$ cat config.mk
export PLATFORM = asap7
export DESIGN_NAME = instr_issue_seq
export DESIGN_NICKNAME = d
export VERILOG_FILES = /design/src/rtl/instr_issue_seq.sv
export SDC_FILE = /design/constraint.sdc
export NUM_CORES = 1
export LEC_CHECK = 0
export BUFFER_PORTS_ARGS = -buffer_cell BUFx2_ASAP7_75t_R
export CORE_UTILIZATION = 30
export CORNER = BC
export CTS_BUF_LIST = BUFx8_ASAP7_75t_R
export CTS_CLUSTER_SIZE = 24
export DETAILED_ROUTE_END_ITERATION = 12
export SLEW_MARGIN = 20
export SYNTH_ARGS = -nofsm -noshare
export SYNTH_HDL_FRONTEND = slang
export SYNTH_SLANG_ARGS = --single-unit
$ cat constraint.sdc
# times in ps, capacitances in fF
create_clock -name clk -period 501 [get_ports clk]
set_clock_uncertainty 20 [all_clocks]
set_input_delay 25.05 -clock clk [delete_from_list [all_inputs] [get_ports clk]]
set_output_delay 25.05 -clock clk [all_outputs]
set_load 10 [all_outputs]
$ cat src/rtl/instr_issue_seq.sv
// Instruction issue sequencer: owns the PC, fetches instruction words over a req/valid
// handshake and holds the opcode for the controller until it signals retirement.
module instr_issue_seq #(
   parameter int unsigned       ADDR_W   = 16,
   parameter logic [ADDR_W-1:0] RESET_PC = '0,
   parameter logic [5:0]        HALT_OP  = 6'b111111
) (
   input  logic              clk,
   input  logic              reset,
   output logic              imem_req,
   output logic [ADDR_W-1:0] imem_addr,
   input  logic              imem_valid,
   input  logic [31:0]       imem_rdata,
   output logic [5:0]        input_signal,
   output logic              op_valid,
   input  logic              ctrl_done,
   input  logic              pc_load,
   input  logic [ADDR_W-1:0] pc_target,
   output logic [31:0]       instr,
   output logic [ADDR_W-1:0] pc,
   output logic              halted
);

   typedef enum logic [1:0] {StIdle, StFetch, StIssue, StHalt} state_e;

   state_e            state_q, state_d;
   logic [ADDR_W-1:0] pc_q, pc_d;
   logic [31:0]       instr_q, instr_d;
   logic              fetch_hit;
   logic              issue_done;

   // Handshake inputs only count in the state that owns them.
   assign fetch_hit  = (state_q == StFetch) && imem_valid;
   assign issue_done = (state_q == StIssue) && ctrl_done;

   always_ff @(posedge clk or posedge reset) begin
      if (reset) begin
         state_q <= StIdle;
      end else begin
         state_q <= state_d;
      end
   end

   always_comb begin
      state_d = state_q;
      unique case (state_q)
         StIdle:  state_d = StFetch;
         StFetch: begin
            if (imem_valid) begin
               state_d = (imem_rdata[31:26] == HALT_OP) ? StHalt : StIssue;
            end
         end
         StIssue: begin
            if (ctrl_done) begin
               state_d = StFetch;
            end
         end
         StHalt:  state_d = StHalt;
         default: state_d = StIdle;
      endcase
   end

   always_comb begin
      imem_req = 1'b0;
      op_valid = 1'b0;
      halted   = 1'b0;
      unique case (state_q)
         StFetch: imem_req = 1'b1;
         StIssue: op_valid = 1'b1;
         StHalt:  halted   = 1'b1;
         default: ;
      endcase
   end

   // PC and instruction latch; the PC wraps naturally at ADDR_W bits.
   always_comb begin
      pc_d    = pc_q;
      instr_d = instr_q;
      if (fetch_hit) begin
         instr_d = imem_rdata;
      end
      if (issue_done) begin
         pc_d = pc_load ? pc_target : pc_q + ADDR_W'(4);
      end
   end

   always_ff @(posedge clk or posedge reset) begin
      if (reset) begin
         pc_q    <= RESET_PC;
         instr_q <= '0;
      end else begin
         pc_q    <= pc_d;
         instr_q <= instr_d;
      end
   end

   assign pc           = pc_q;
   assign imem_addr    = pc_q;
   assign instr        = instr_q;
   assign input_signal = instr_q[31:26];

endmodule
# After elaboration in Yosys (flattened, before gate mapping)

Index checks and enable logic that the tools add are counted.

Divide/modulo/power cells: 0
Multipliers: 0
Bitwise operators: 0
Shifts and indexed selects: 0
Muxes and demuxes: 8
$add $sub $neg: 1
Reductions and logical operators: 4
$lt $le $gt $ge: 0
Equal/unequal tests: 6

Operators by type and width:

| operator                | number |
|---|---|
| $add A16 B3 Y16 const B | 1 |
| $mux W16                | 1 |
| $pmux W2 S4             | 1 |
| $eq A6 B6 Y1 const B    | 1 |
| $eq A2 B2 Y1 const B    | 2 |
| $mux W1                 | 4 |
| $mux W2                 | 2 |
| $ne A2 B2 Y1 const B    | 2 |
| $eq A2 B1 Y1 const B    | 1 |
| $logic_and A1 B1 Y1     | 2 |
| $logic_not A2 Y1        | 1 |
| $reduce_and A2 Y1       | 1 |

Register bits after elaboration: 50
Output and inout bits: 73
Input port bits: 53
Memories kept: 0
Memory bits (read-only): 0
Logic and storage cells: 22
Latch bits: 0
Memory bits (writable): 0

# Logic depth before layout (Yosys ltp)

Gate-level depths: netlist of the first run.

Word-level depth: 4
Depth in mapped cells: 7
Gate-level depth less buffers: 4

# Least setup slack after synthesis of the first run

OpenSTA, ideal clock, no wires.

Path kind: reg-to-reg
Start: register pc_q[6], in the netlist imem_addr[6]
End: register pc_q[14], in the netlist imem_addr[14]
Arrival time: 165.5 ps
Required time: 466.2 ps
Stages on the path, launching flop included: 6
Slack: 300.7 ps
Buffers on the path: 1
Period minus slack after synthesis: 200.3 ps
Library setup time: 14.8 ps
Cells stage by stage: DFFASRHQNx1 OR3x1 BUFx3 OR5x1 OAI22x1 AO22x2

Longest elaborated chain between the ends: 2

RTL lines:

| what                   | line | source |
|---|---|---|
| from (decl)            | 27   | `logic [ADDR_W-1:0] pc_q, pc_d;` |
| from (signal assigned) | 92   | `pc_q <= pc_d;` |
| $add A16 B3 Y16        | 83   | `pc_d = pc_load ? pc_target : pc_q + ADDR_W'(4);` |
| $mux W16               | 83   |  |

Every way passes these cells.
A chain may end at the register's enable or synchronous reset.

# Worst setup path in the final report of the first run

Start: register state_q[1]
End: register instr_q[0], in the netlist instr[0]

Longest elaborated chain between the ends: 2

RTL lines:

| what                   | line | source |
|---|---|---|
| from (decl)            | 26   | `state_e state_q, state_d;` |
| from (signal assigned) | 38   | `state_q <= StIdle;` |
| from (signal assigned) | 40   | `state_q <= state_d;` |
| $eq A2 B1 Y1           | 33   | `assign fetch_hit = (state_q == StFetch) && imem_valid;` |
| $logic_and A1 B1 Y1    | 33   |  |
| to (signal assigned)   | 93   | `instr_q <= instr_d;` |
| to (decl)              | 28   | `logic [31:0] instr_q, instr_d;` |

Every way passes these cells.

==> run metrics, run 1 <==
pin count of the biggest net entering global routing=66; failing checks=hold timing; Post-Syn Area=39.5 sq um; latest clock arrival within the worst-skew pair=38 ps; Antenna Cells=0; row count=42; Max Root-Sink Buffers=2; Async S/R FF share, synth=100%; drt pass-1 iters=3; area of the multi-input gates=14.9 sq um; Max Cap Viol=0; status=complete, but fails checks; DRC=0; clk root buf=BUFx8; Worst EP required=505 ps; Setup Viol. Count Final=0; top post-synthesis cells by area=DFFASRHQNx1 (48%), OA21x2 (11%), NAND2x1 (7.5%); M4 wire len=99 microns; Yosys top cell area share=48.0%; chip height=13.5 microns; synth warn=1; Clock H-tree levels=2; Total Wirelength=919 microns; Slew Limit Fails=0; worst vdd ir=3.99 mV; DRT antenna net count=0; Die ar.=181 sq um; RSZ-0062 raised after global routing=no; Final nets=579; Min-Delay Path Class=input pin to asynchronous set/reset pin; cell area power density=20,200 mW/mm^2; CP endpoint kind=flip-flop; Synth cell types=25; setup TNS=0 ps; chip width=13.5 microns; fmax=3660 MHz; CTS tree=done; Worst-path clk slew=14 ps; Commonest cells post-synth=INVx1 (58), DFFASRHQNx1 (50), OA21x2 (42); layout cell share with drive strength beyond 1=52.1%; synthesized instance count=295; WL/cell=1.51 microns; Iter 0 DRT Violations=93; Final HPWL DP=656 microns; total CTS buffers=5; via count=3,391; filler instances=665; FF/Latch Area=19.0 sq um; TritonCTS Sinks=50; DR vias/cell=5.56; starting density of the core=30.5%; grt total ovfl=0; WL M2=337 microns; vias in the first global route=3,476; Core Footprint=129 sq um; register area share after synthesis=48.0%; first-pass GRT wire length=1.49 mm; placed cells=517; area growth from synthesis to layout=46.1%; minimum clock period=273 ps; crit share post-route=54.5%; WHS=-0.287 ps; Leakage=28.1 nW; final hold vios=1; Port Buffers=125; Finished Layout Cells=610; kind of start point of the critical path=flip-flop; CP max FO=65; Post-CTS Setup Inserts=0; post-CTS resize count=0; Synth Flop Type=DFFASRHQNx1; most common cell in the netlist=INVx1; mean post-synth cell area=0.134 sq um; CP arrival=277 ps; synthesis-stage register bit count=50; critical path class=flip-flop to flip-flop; post-synth top area cell=DFFASRHQNx1; IO Count=126; routed wl M3=422 microns; gpl congestion=0.540; Rel. slew slack=31.0%; Worst Tran Pin Value=221 ps; GRT Util Overall=6.30%
## path summary, 6_finish.rpt
path | slack [ps] | startpoint | cells past startpoint | to
min reg2reg | 24 | imem_addr[8] | 1 | imem_addr[8]
max in group asynchronous | 431 | reset | 3 | state_q[1]
max | 228 | state_q[1] | 4 | instr[0]
min | -0.3 | reset | 3 | instr[6]
max reg2reg | 228 | state_q[1] | 4 | instr[0]
min in group clk | 0.4 | pc_load | 3 | imem_addr[3]
## placed cells by master (no fill, tap or decap), drive strengths merged, types with 3 or more instances in the layout
| master | netlist | final |
|---|---|---|
| AND2 | 5 | 5 |
| AND3 | 4 | 4 |
| AO21 | 15 | 15 |
| AO22 | 6 | 6 |
| AO32 | 4 | 4 |
| AOI21 | 3 | 3 |
| AOI22 | 3 | 3 |
| BUF | 37 | 218 |
| DFFASRHQN | 50 | 50 |
| INV | 58 | 59 |
| NAND2 | 34 | 34 |
| NOR2 | 4 | 4 |
| OA21 | 42 | 42 |
| OAI22 | 5 | 5 |
| OR2 | 3 | 3 |
| OR3 | 11 | 11 |
| OR4 | 5 | 5 |
| TIEHI | 1 | 50 |
## cell type report
class,instances,area share (%)
Clock buffer,6,1.82
Clock inverter,1,0.126
Inverter,58,4.40
Multi-Input combinational cell,149,25.9
Sequential cell,50,32.9
Tap cell,84,4.25
Tie cell,50,3.79
Timing Repair Buffer,212,26.8
## kinds of logic after synthesis
| kind of cell | Yosys count | synth area share, % |
|---|---|---|
| AOI/OAI and AO/OA | 79 | 21.6 |
| DFF | 50 | 48.0 |
| and+or+nand+nor | 70 | 16.2 |
| buffers and inverters | 95 | 14.0 |
| other | 1 | 0.111 |
## sequential cells by signal, summed over array words and instances, names as in the netlist
name	flops
instr	32
state_q	2
imem_addr	16
## stage by stage
stage / power (mW) / worst slack, ps / hold slack, ps / utilization (%) / cell area [sq um]
2_1_floorplan: 0.941 / 301 / 5.40 / - / 41.6
3_3_place_gp: 1.05 / 245 / 19.8 / 38.9 / 50.3
3_5_place_dp: 1.05 / 241 / 19.9 / 38.9 / 50.3
4_1_cts: 1.17 / 238 / 0.387 / 44.6 / 57.6
5_1_grt: 1.20 / 225 / 1.17 / 44.6 / 57.6
6_report: 1.16 / 228 / -0.287 / 44.6 / 57.6
## where the power goes
part / internal [mW] / switching, mW
sequential: 0.256 / 0.0646
clock: 0.0554 / 0.0488
combinational: 0.232 / 0.507
## per-layer routing
metal | GRT usage [%] | part of all wire [%]
M7 | 0 | 0
M6 | 0 | 0
M5 | 2.82 | 6.5
M4 | 2.98 | 11
M3 | 12.4 | 46
M2 | 12.7 | 37
## critical path, stage by stage (launching register included)
cell and delay (ps):
DFFASRHQNx1 58, INVx1 16, OR3x2 92, NAND2x1 30, OA21x2 19
## timing repair
action                                 4_1_cts  5_1_grt
hold buffers                                86        0
setup endpoints to repair                    0        0
endpoints found under the hold margin       49        0
No activity file was read; power rests on OpenSTA's default activity.
==> run 2, diff against run 1 <==
- ABC_AREA: default -> 1
- clock period: 501 -> 240 ps (I/O delays scaled with it)
==> run metrics, run 2 <==
max reg flops=32 (unchanged); gpl congestion=0.549 (+1.6%); fmax=4310 MHz; Power Total=2.47 mW (+110%); Total Wirelength=1.02 mm (+11%); Port Buffers=125 (unchanged); WL M2=380 microns (+13%); Synth cell types=26 (+4.0%); status=completed; largest family of logic cells by synthesized area=simple AND/OR/NAND/NOR gates; Synth Flop Type=DFFASRHQNx1; Die ar.=180 sq um (-0.79%); filler instances=670 (+0.75%); Slew Limit Fails=0 (unchanged); WL/cell=1.51 microns (+0.55%); CTS tree=done; M4 wire len=122 microns (+23%); synth warn=1 (unchanged); Min-Delay Path Class=input pin to flip-flop; worst vdd ir=7.73 mV (+94%); post-synth top area cell=DFFASRHQNx1; setup TNS=0 ps (unchanged); Worst EP required=208 ps (-297 ps); Iter 0 DRT Violations=90 (-3.2%); final hold vios=0 (-1); RSZ-0062 raised after global routing=no; via count=3,691 (+8.8%); TritonCTS Sinks=50 (unchanged); Worst-path clk slew=14 ps (about the same); Setup Viol. Count Final=0 (unchanged); first-pass GRT wire length=1.61 mm (+8.4%); CP delay by family, top=buffers and inverters; Antenna Cells=0 (unchanged); Yosys top cell area share=48.5% (+0.45 points); Clock H-tree levels=2 (unchanged); cell area power density=39,600 mW/mm^2 (+96%); Leakage=30.8 nW (+9.7%); post-CTS resize count=0 (unchanged); crit-path cells=INVx1 > NOR2x1 > BUFx3 > BUFx2; mean post-synth cell area=0.132 sq um (-1.6%); synthesized instance count=297 (+0.68%); highest routing layer actually used=M5; post-synthesis adder-cell area fraction=0% (unchanged); xor and xnor area share after synthesis=1.23% (+1.2 points); top post-synthesis cells by area=DFFASRHQNx1 (48%), AO21x1 (10%), AND3x1 (7.8%); post-synthesis compound-gate area fraction=17.9% (-3.7 points); Max Root-Sink Buffers=2 (unchanged); area growth from synthesis to layout=59.6%; routed wl M3=470 microns (+11%); slowest CP cell=DFFASRHQNx1; total CTS buffers=5 (unchanged); pin count of the biggest net entering global routing=35 (-47%); chip width=13.4 microns (-0.39%); crit share post-route=96.6%; CP arrival=200 ps (-77 ps); IO Count=126 (unchanged); DRT antenna net count=0 (unchanged); crit-path max cell delay=59 ps (-33 ps); Final nets=647 (+12%); commonest cells after routing, fill and taps aside=BUFx2 (265), INVx1 (56), DFFASRHQNx1 (50), TIEHIx1 (50), AO21x1 (45); DRC=0 (unchanged); CP endpoint kind=output pin; GRT Util Overall=6.89% (+0.59 points); most common cell in the netlist=INVx1; minimum clock period=232 ps; latest clock arrival within the worst-skew pair=38 ps (about the same); synthesis-stage register bit count=50 (unchanged); Core Footprint=126 sq um (-2.8%); clk root buf=BUFx8; critical path class=flip-flop to output pin; layout cell share with drive strength beyond 1=51.0% (-1.1 points); final core utilization=49.7% (+5.1 points); Rel. slew slack=68.5% (+38 points); Worst Tran Pin Value=101 ps (-120 ps); drt pass-1 iters=4 (+1); Commonest cells post-synth=INVx1 (56), DFFASRHQNx1 (50), AO21x1 (45); Post-Syn Area=39.1 sq um (-0.92%); starting density of the core=31.1% (+0.60 points); Final HPWL DP=716 microns (+9.1%); Max Cap Viol=0 (unchanged); simple-gate portion of the synthesized area=19.1% (+2.9 points); DR vias/cell=5.46 (-1.8%); row count=41 (-2.4%); CP max FO=24 (-63%); commonest non-fill, non-tap cell in the layout=BUFx2; kind of start point of the critical path=flip-flop; vias in the first global route=3,563 (+2.5%); Async S/R FF share, synth=100% (unchanged); WP buf/inv=3 (+2); chip height=13.4 microns (-0.39%); register area share after synthesis=48.5% (+0.45 points); grt total ovfl=0 (unchanged)
==> run 2: path summary, 6_finish.rpt <==
check / slack [ps] / cells past startpoint / end / start
worst max register to register: 16 / 8 / imem_addr[4] / state_q[1]
worst min register to register: 23 / 1 / imem_addr[7] / imem_addr[7]
max in group asynchronous: 178 / 5 / instr[4] / reset
worst max-delay path: 8 / 4 / imem_req / state_q[1]
min in group asynchronous: 1 / 5 / imem_addr[0] / reset
worst min-delay path: 0.7 / 5 / instr[29] / imem_rdata[29]
==> run 2: worst register-to-register path, stage delays in order (launching register included) <==
cell and delay [ps]:
DFFASRHQNx1 58, NOR2x2 18, NAND2x2 26, INVx5 18, NAND2x2 21, NOR2x1 13
AOI21x1 10, OA21x2 16, BUFx2 12
==> run 2: cell families (layout without fill, tap and decap cells) <==
kind of cell              count (synthesis)  count (layout)
DFF                                      50              50
AOI/OAI and AO/OA                        71              71
xor gates and xnor gates                  3               3
other                                     1              50
and+or+nand+nor                          80              80
buffers and inverters                    92             340
==> run 2: repair_timing <==
item | CTS | global route
setup buffers | 0 | 1
hold buffers | 108 | 32
hold endpoints to repair | 100 | 65
endpoints found under the setup margin | 0 | 1
==> run 2: stage by stage <==
stage,hold slack (ps),area (sq um),instances,setup WS [ps]
after floorplan,-8.01,41.2,346,7.78
after global placement,6.38,51.0,528,30.4
after detailed placement,6.00,51.0,528,27.1
after CTS,-24.2,60.0,643,6.30
after global routing,-0.365,62.4,676,1.57
final,0.670,62.4,676,8.21
==> run 2: power by group <==
group          leakage [nW]  switching, mW  internal (mW)
sequential             5.72         0.0840          0.516
combinational          24.1           1.15          0.502
clock                 0.962          0.102          0.116
==> run 2: metal layers <==
layer,vias to the layer above,global-route usage (%)
M5,0,2.47
M4,55,3.92
M1,1462,-
M2,1955,14.3
M6,0,0
M7,-,0
M3,219,13.3
==> run 2: cell type report <==
type	instances	area, sq um	share of cell area (%)
tie	50	2.19	3.51
tap	82	2.39	3.83
multi-input combinational	154	14.9	23.9
clock buffer	6	1.05	1.68
timing repair buffer	274	20.1	32.2
clock inverter	1	0.0729	0.117
sequential	50	19.0	30.4
inverter	59	2.68	4.30
==> run 3, diff against run 2 <==
- CORE_UTILIZATION: 30 -> 46
- PLACE_DENSITY: default -> 0.8
==> run metrics, run 3 (synthesis results as in run 2) <==
total CTS buffers=5 (unchanged); CTS tree=done; Min-Delay Path Class=input pin to flip-flop; Final HPWL DP=673 microns (-6.1%); chip height=11.2 microns (-16%); CP dominant cell by count=BUFx3; final core utilization=75.9% (+26 points); Clock H-tree levels=2 (unchanged); chip width=11.2 microns (-16%); vias in the first global route=3,540 (-0.65%); Hold Path Depth=6 (+1); M4 wire len=140 microns (+15%); crit-path max cell delay=57 ps (-2 ps); Max Cap Viol=0 (unchanged); crit-path cells=INVx1 > NOR2x1 > BUFx3 > BUFx3; critical path class=flip-flop to output pin; pre-CTS setup slack=27.5 ps (+0.391 ps); minimum clock period=234 ps (+2.52 ps); worst vdd ir=10.9 mV (+41%); drt pass-1 iters=3 (-1); crit share post-route=97.6% (+1.1 points); Final nets=649 (+0.31%); setup ws final=5.69 ps (-2.52 ps); CP max FO=34 (+42%); highest routing layer actually used=M5; WL/cell=1.67 microns (+9.9%); latest clock arrival within the worst-skew pair=37 ps (about the same); status=completed; filler instances=412 (-39%); CP endpoint kind=output pin; row count=33 (-20%); TritonCTS Sinks=50 (unchanged); layout cell share with drive strength beyond 1=51.3% (+0.25 points); Rel. slew slack=63.1% (-5.4 points); Worst-path clk slew=15 ps (about the same); grt total ovfl=0 (unchanged); Worst EP required=208 ps (about the same); gpl congestion=0.554 (+0.80%); DRC=0 (unchanged); Core Footprint=81.8 sq um (-35%); area growth from synthesis to layout=58.8%; via count=3,832 (+3.8%); DR vias/cell=5.78 (+5.9%); WL M2=345 microns (-9.2%); clk root buf=BUFx8; commonest cells after routing, fill and taps aside=BUFx2 (268), INVx1 (56), DFFASRHQNx1 (50), TIEHIx1 (50), AO21x1 (45); area of the multi-input gates=14.9 sq um (unchanged); final hold vios=0 (unchanged); setup TNS=0 ps (unchanged); pin count of the biggest net entering global routing=51 (+46%); Leakage=30.9 nW (+0.29%); Worst Tran Pin Value=118 ps (+17.3 ps); commonest non-fill, non-tap cell in the layout=BUFx2; Slew Limit Fails=0 (unchanged); DRT antenna net count=0 (unchanged); Iter 0 DRT Violations=98 (+8.9%); slowest CP cell=DFFASRHQNx1; Setup Viol. Count Final=0 (unchanged); Antenna Cells=0 (unchanged); routed wl M3=565 microns (+20%); Die ar.=126 sq um (-30%); RSZ-0062 raised after global routing=no; GRT Util Overall=10.3% (+3.5 points); Max Root-Sink Buffers=2 (unchanged); CP arrival=202 ps (+3 ps); Reg2Reg Depth=8 (unchanged); starting density of the core=47.8% (+17 points); Port Buffers=125 (unchanged); fmax=4270 MHz (-1.1%); first-pass GRT wire length=1.69 mm (+4.7%); kind of start point of the critical path=flip-flop; max reg flops=32 (unchanged); cell area power density=40,000 mW/mm^2 (+1.0%); Total Wirelength=1.10 mm (+7.8%); IO Count=126 (unchanged); FF/Latch Area=19.0 sq um (unchanged)
[run 3: cell type report]
type	instances	share of cell area [%]
clock buffers	5	1.41
clock inverters	3	0.446
inverters	59	4.32
multi-input cells	154	24.1
flip-flops and latches	50	30.5
well taps	66	3.10
tie cells	50	3.52
repair buffers	276	32.6
[run 3: per-stage QoR]
step | area (sq um) | total power [mW] | hold WS (ps) | instances
floorplan | 41.2 | 1.91 | -8.01 | 346
global placement | 50.3 | 2.15 | 6.39 | 510
detailed placement | 50.3 | 2.16 | 6.37 | 510
CTS | 59.1 | 2.44 | -24.4 | 623
global route | 62.1 | 2.55 | 2.10 | 663
finish | 62.1 | 2.48 | 1.32 | 663
[run 3: what timing repair did]
| item | CTS | global route |
|---|---|---|
| endpoints found under the setup margin | 0 | 1 |
| setup buffers | 0 | 1 |
| hold buffers | 105 | 39 |
| gates resized for setup | 0 | 1 |
| hold endpoints to repair | 100 | 66 |
[run 3: critical path: cells and delay by family (launching register included)]
family                 cells  cell delay, ps
buffers and inverters      3              82
DFF                        1              57
and+or+nand+nor            1              13
[run 3: metal layers]
layer | vias to the layer above | track usage, %
M7 | - | 0
M6 | 0 | 0
M5 | 0 | 3.38
M4 | 54 | 4.39
M3 | 349 | 21.6
M2 | 1962 | 21.2
M1 | 1467 | -
[run 3: path summary, 6_finish.rpt]
path,slack [ps],start,to
worst min register to register,23,imem_addr[7],imem_addr[7]
worst min-delay path,1,ctrl_done,state_q[1]
worst max register to register,15,state_q[1],imem_addr[4]
min in group asynchronous,9,reset,instr[14]
max in group asynchronous,160,reset,imem_addr[6]
worst max-delay path,6,state_q[1],imem_req
[run 3: power breakdown]
group / total (mW) / leakage, nW / switching (mW) / internal (mW)
Clock: 0.218 / 0.973 / 0.115 / 0.104
Sequential: 0.601 / 5.72 / 0.0856 / 0.515
Combinational: 1.66 / 24.2 / 1.16 / 0.501
Total: 2.48 / 30.9 / 1.36 / 1.12
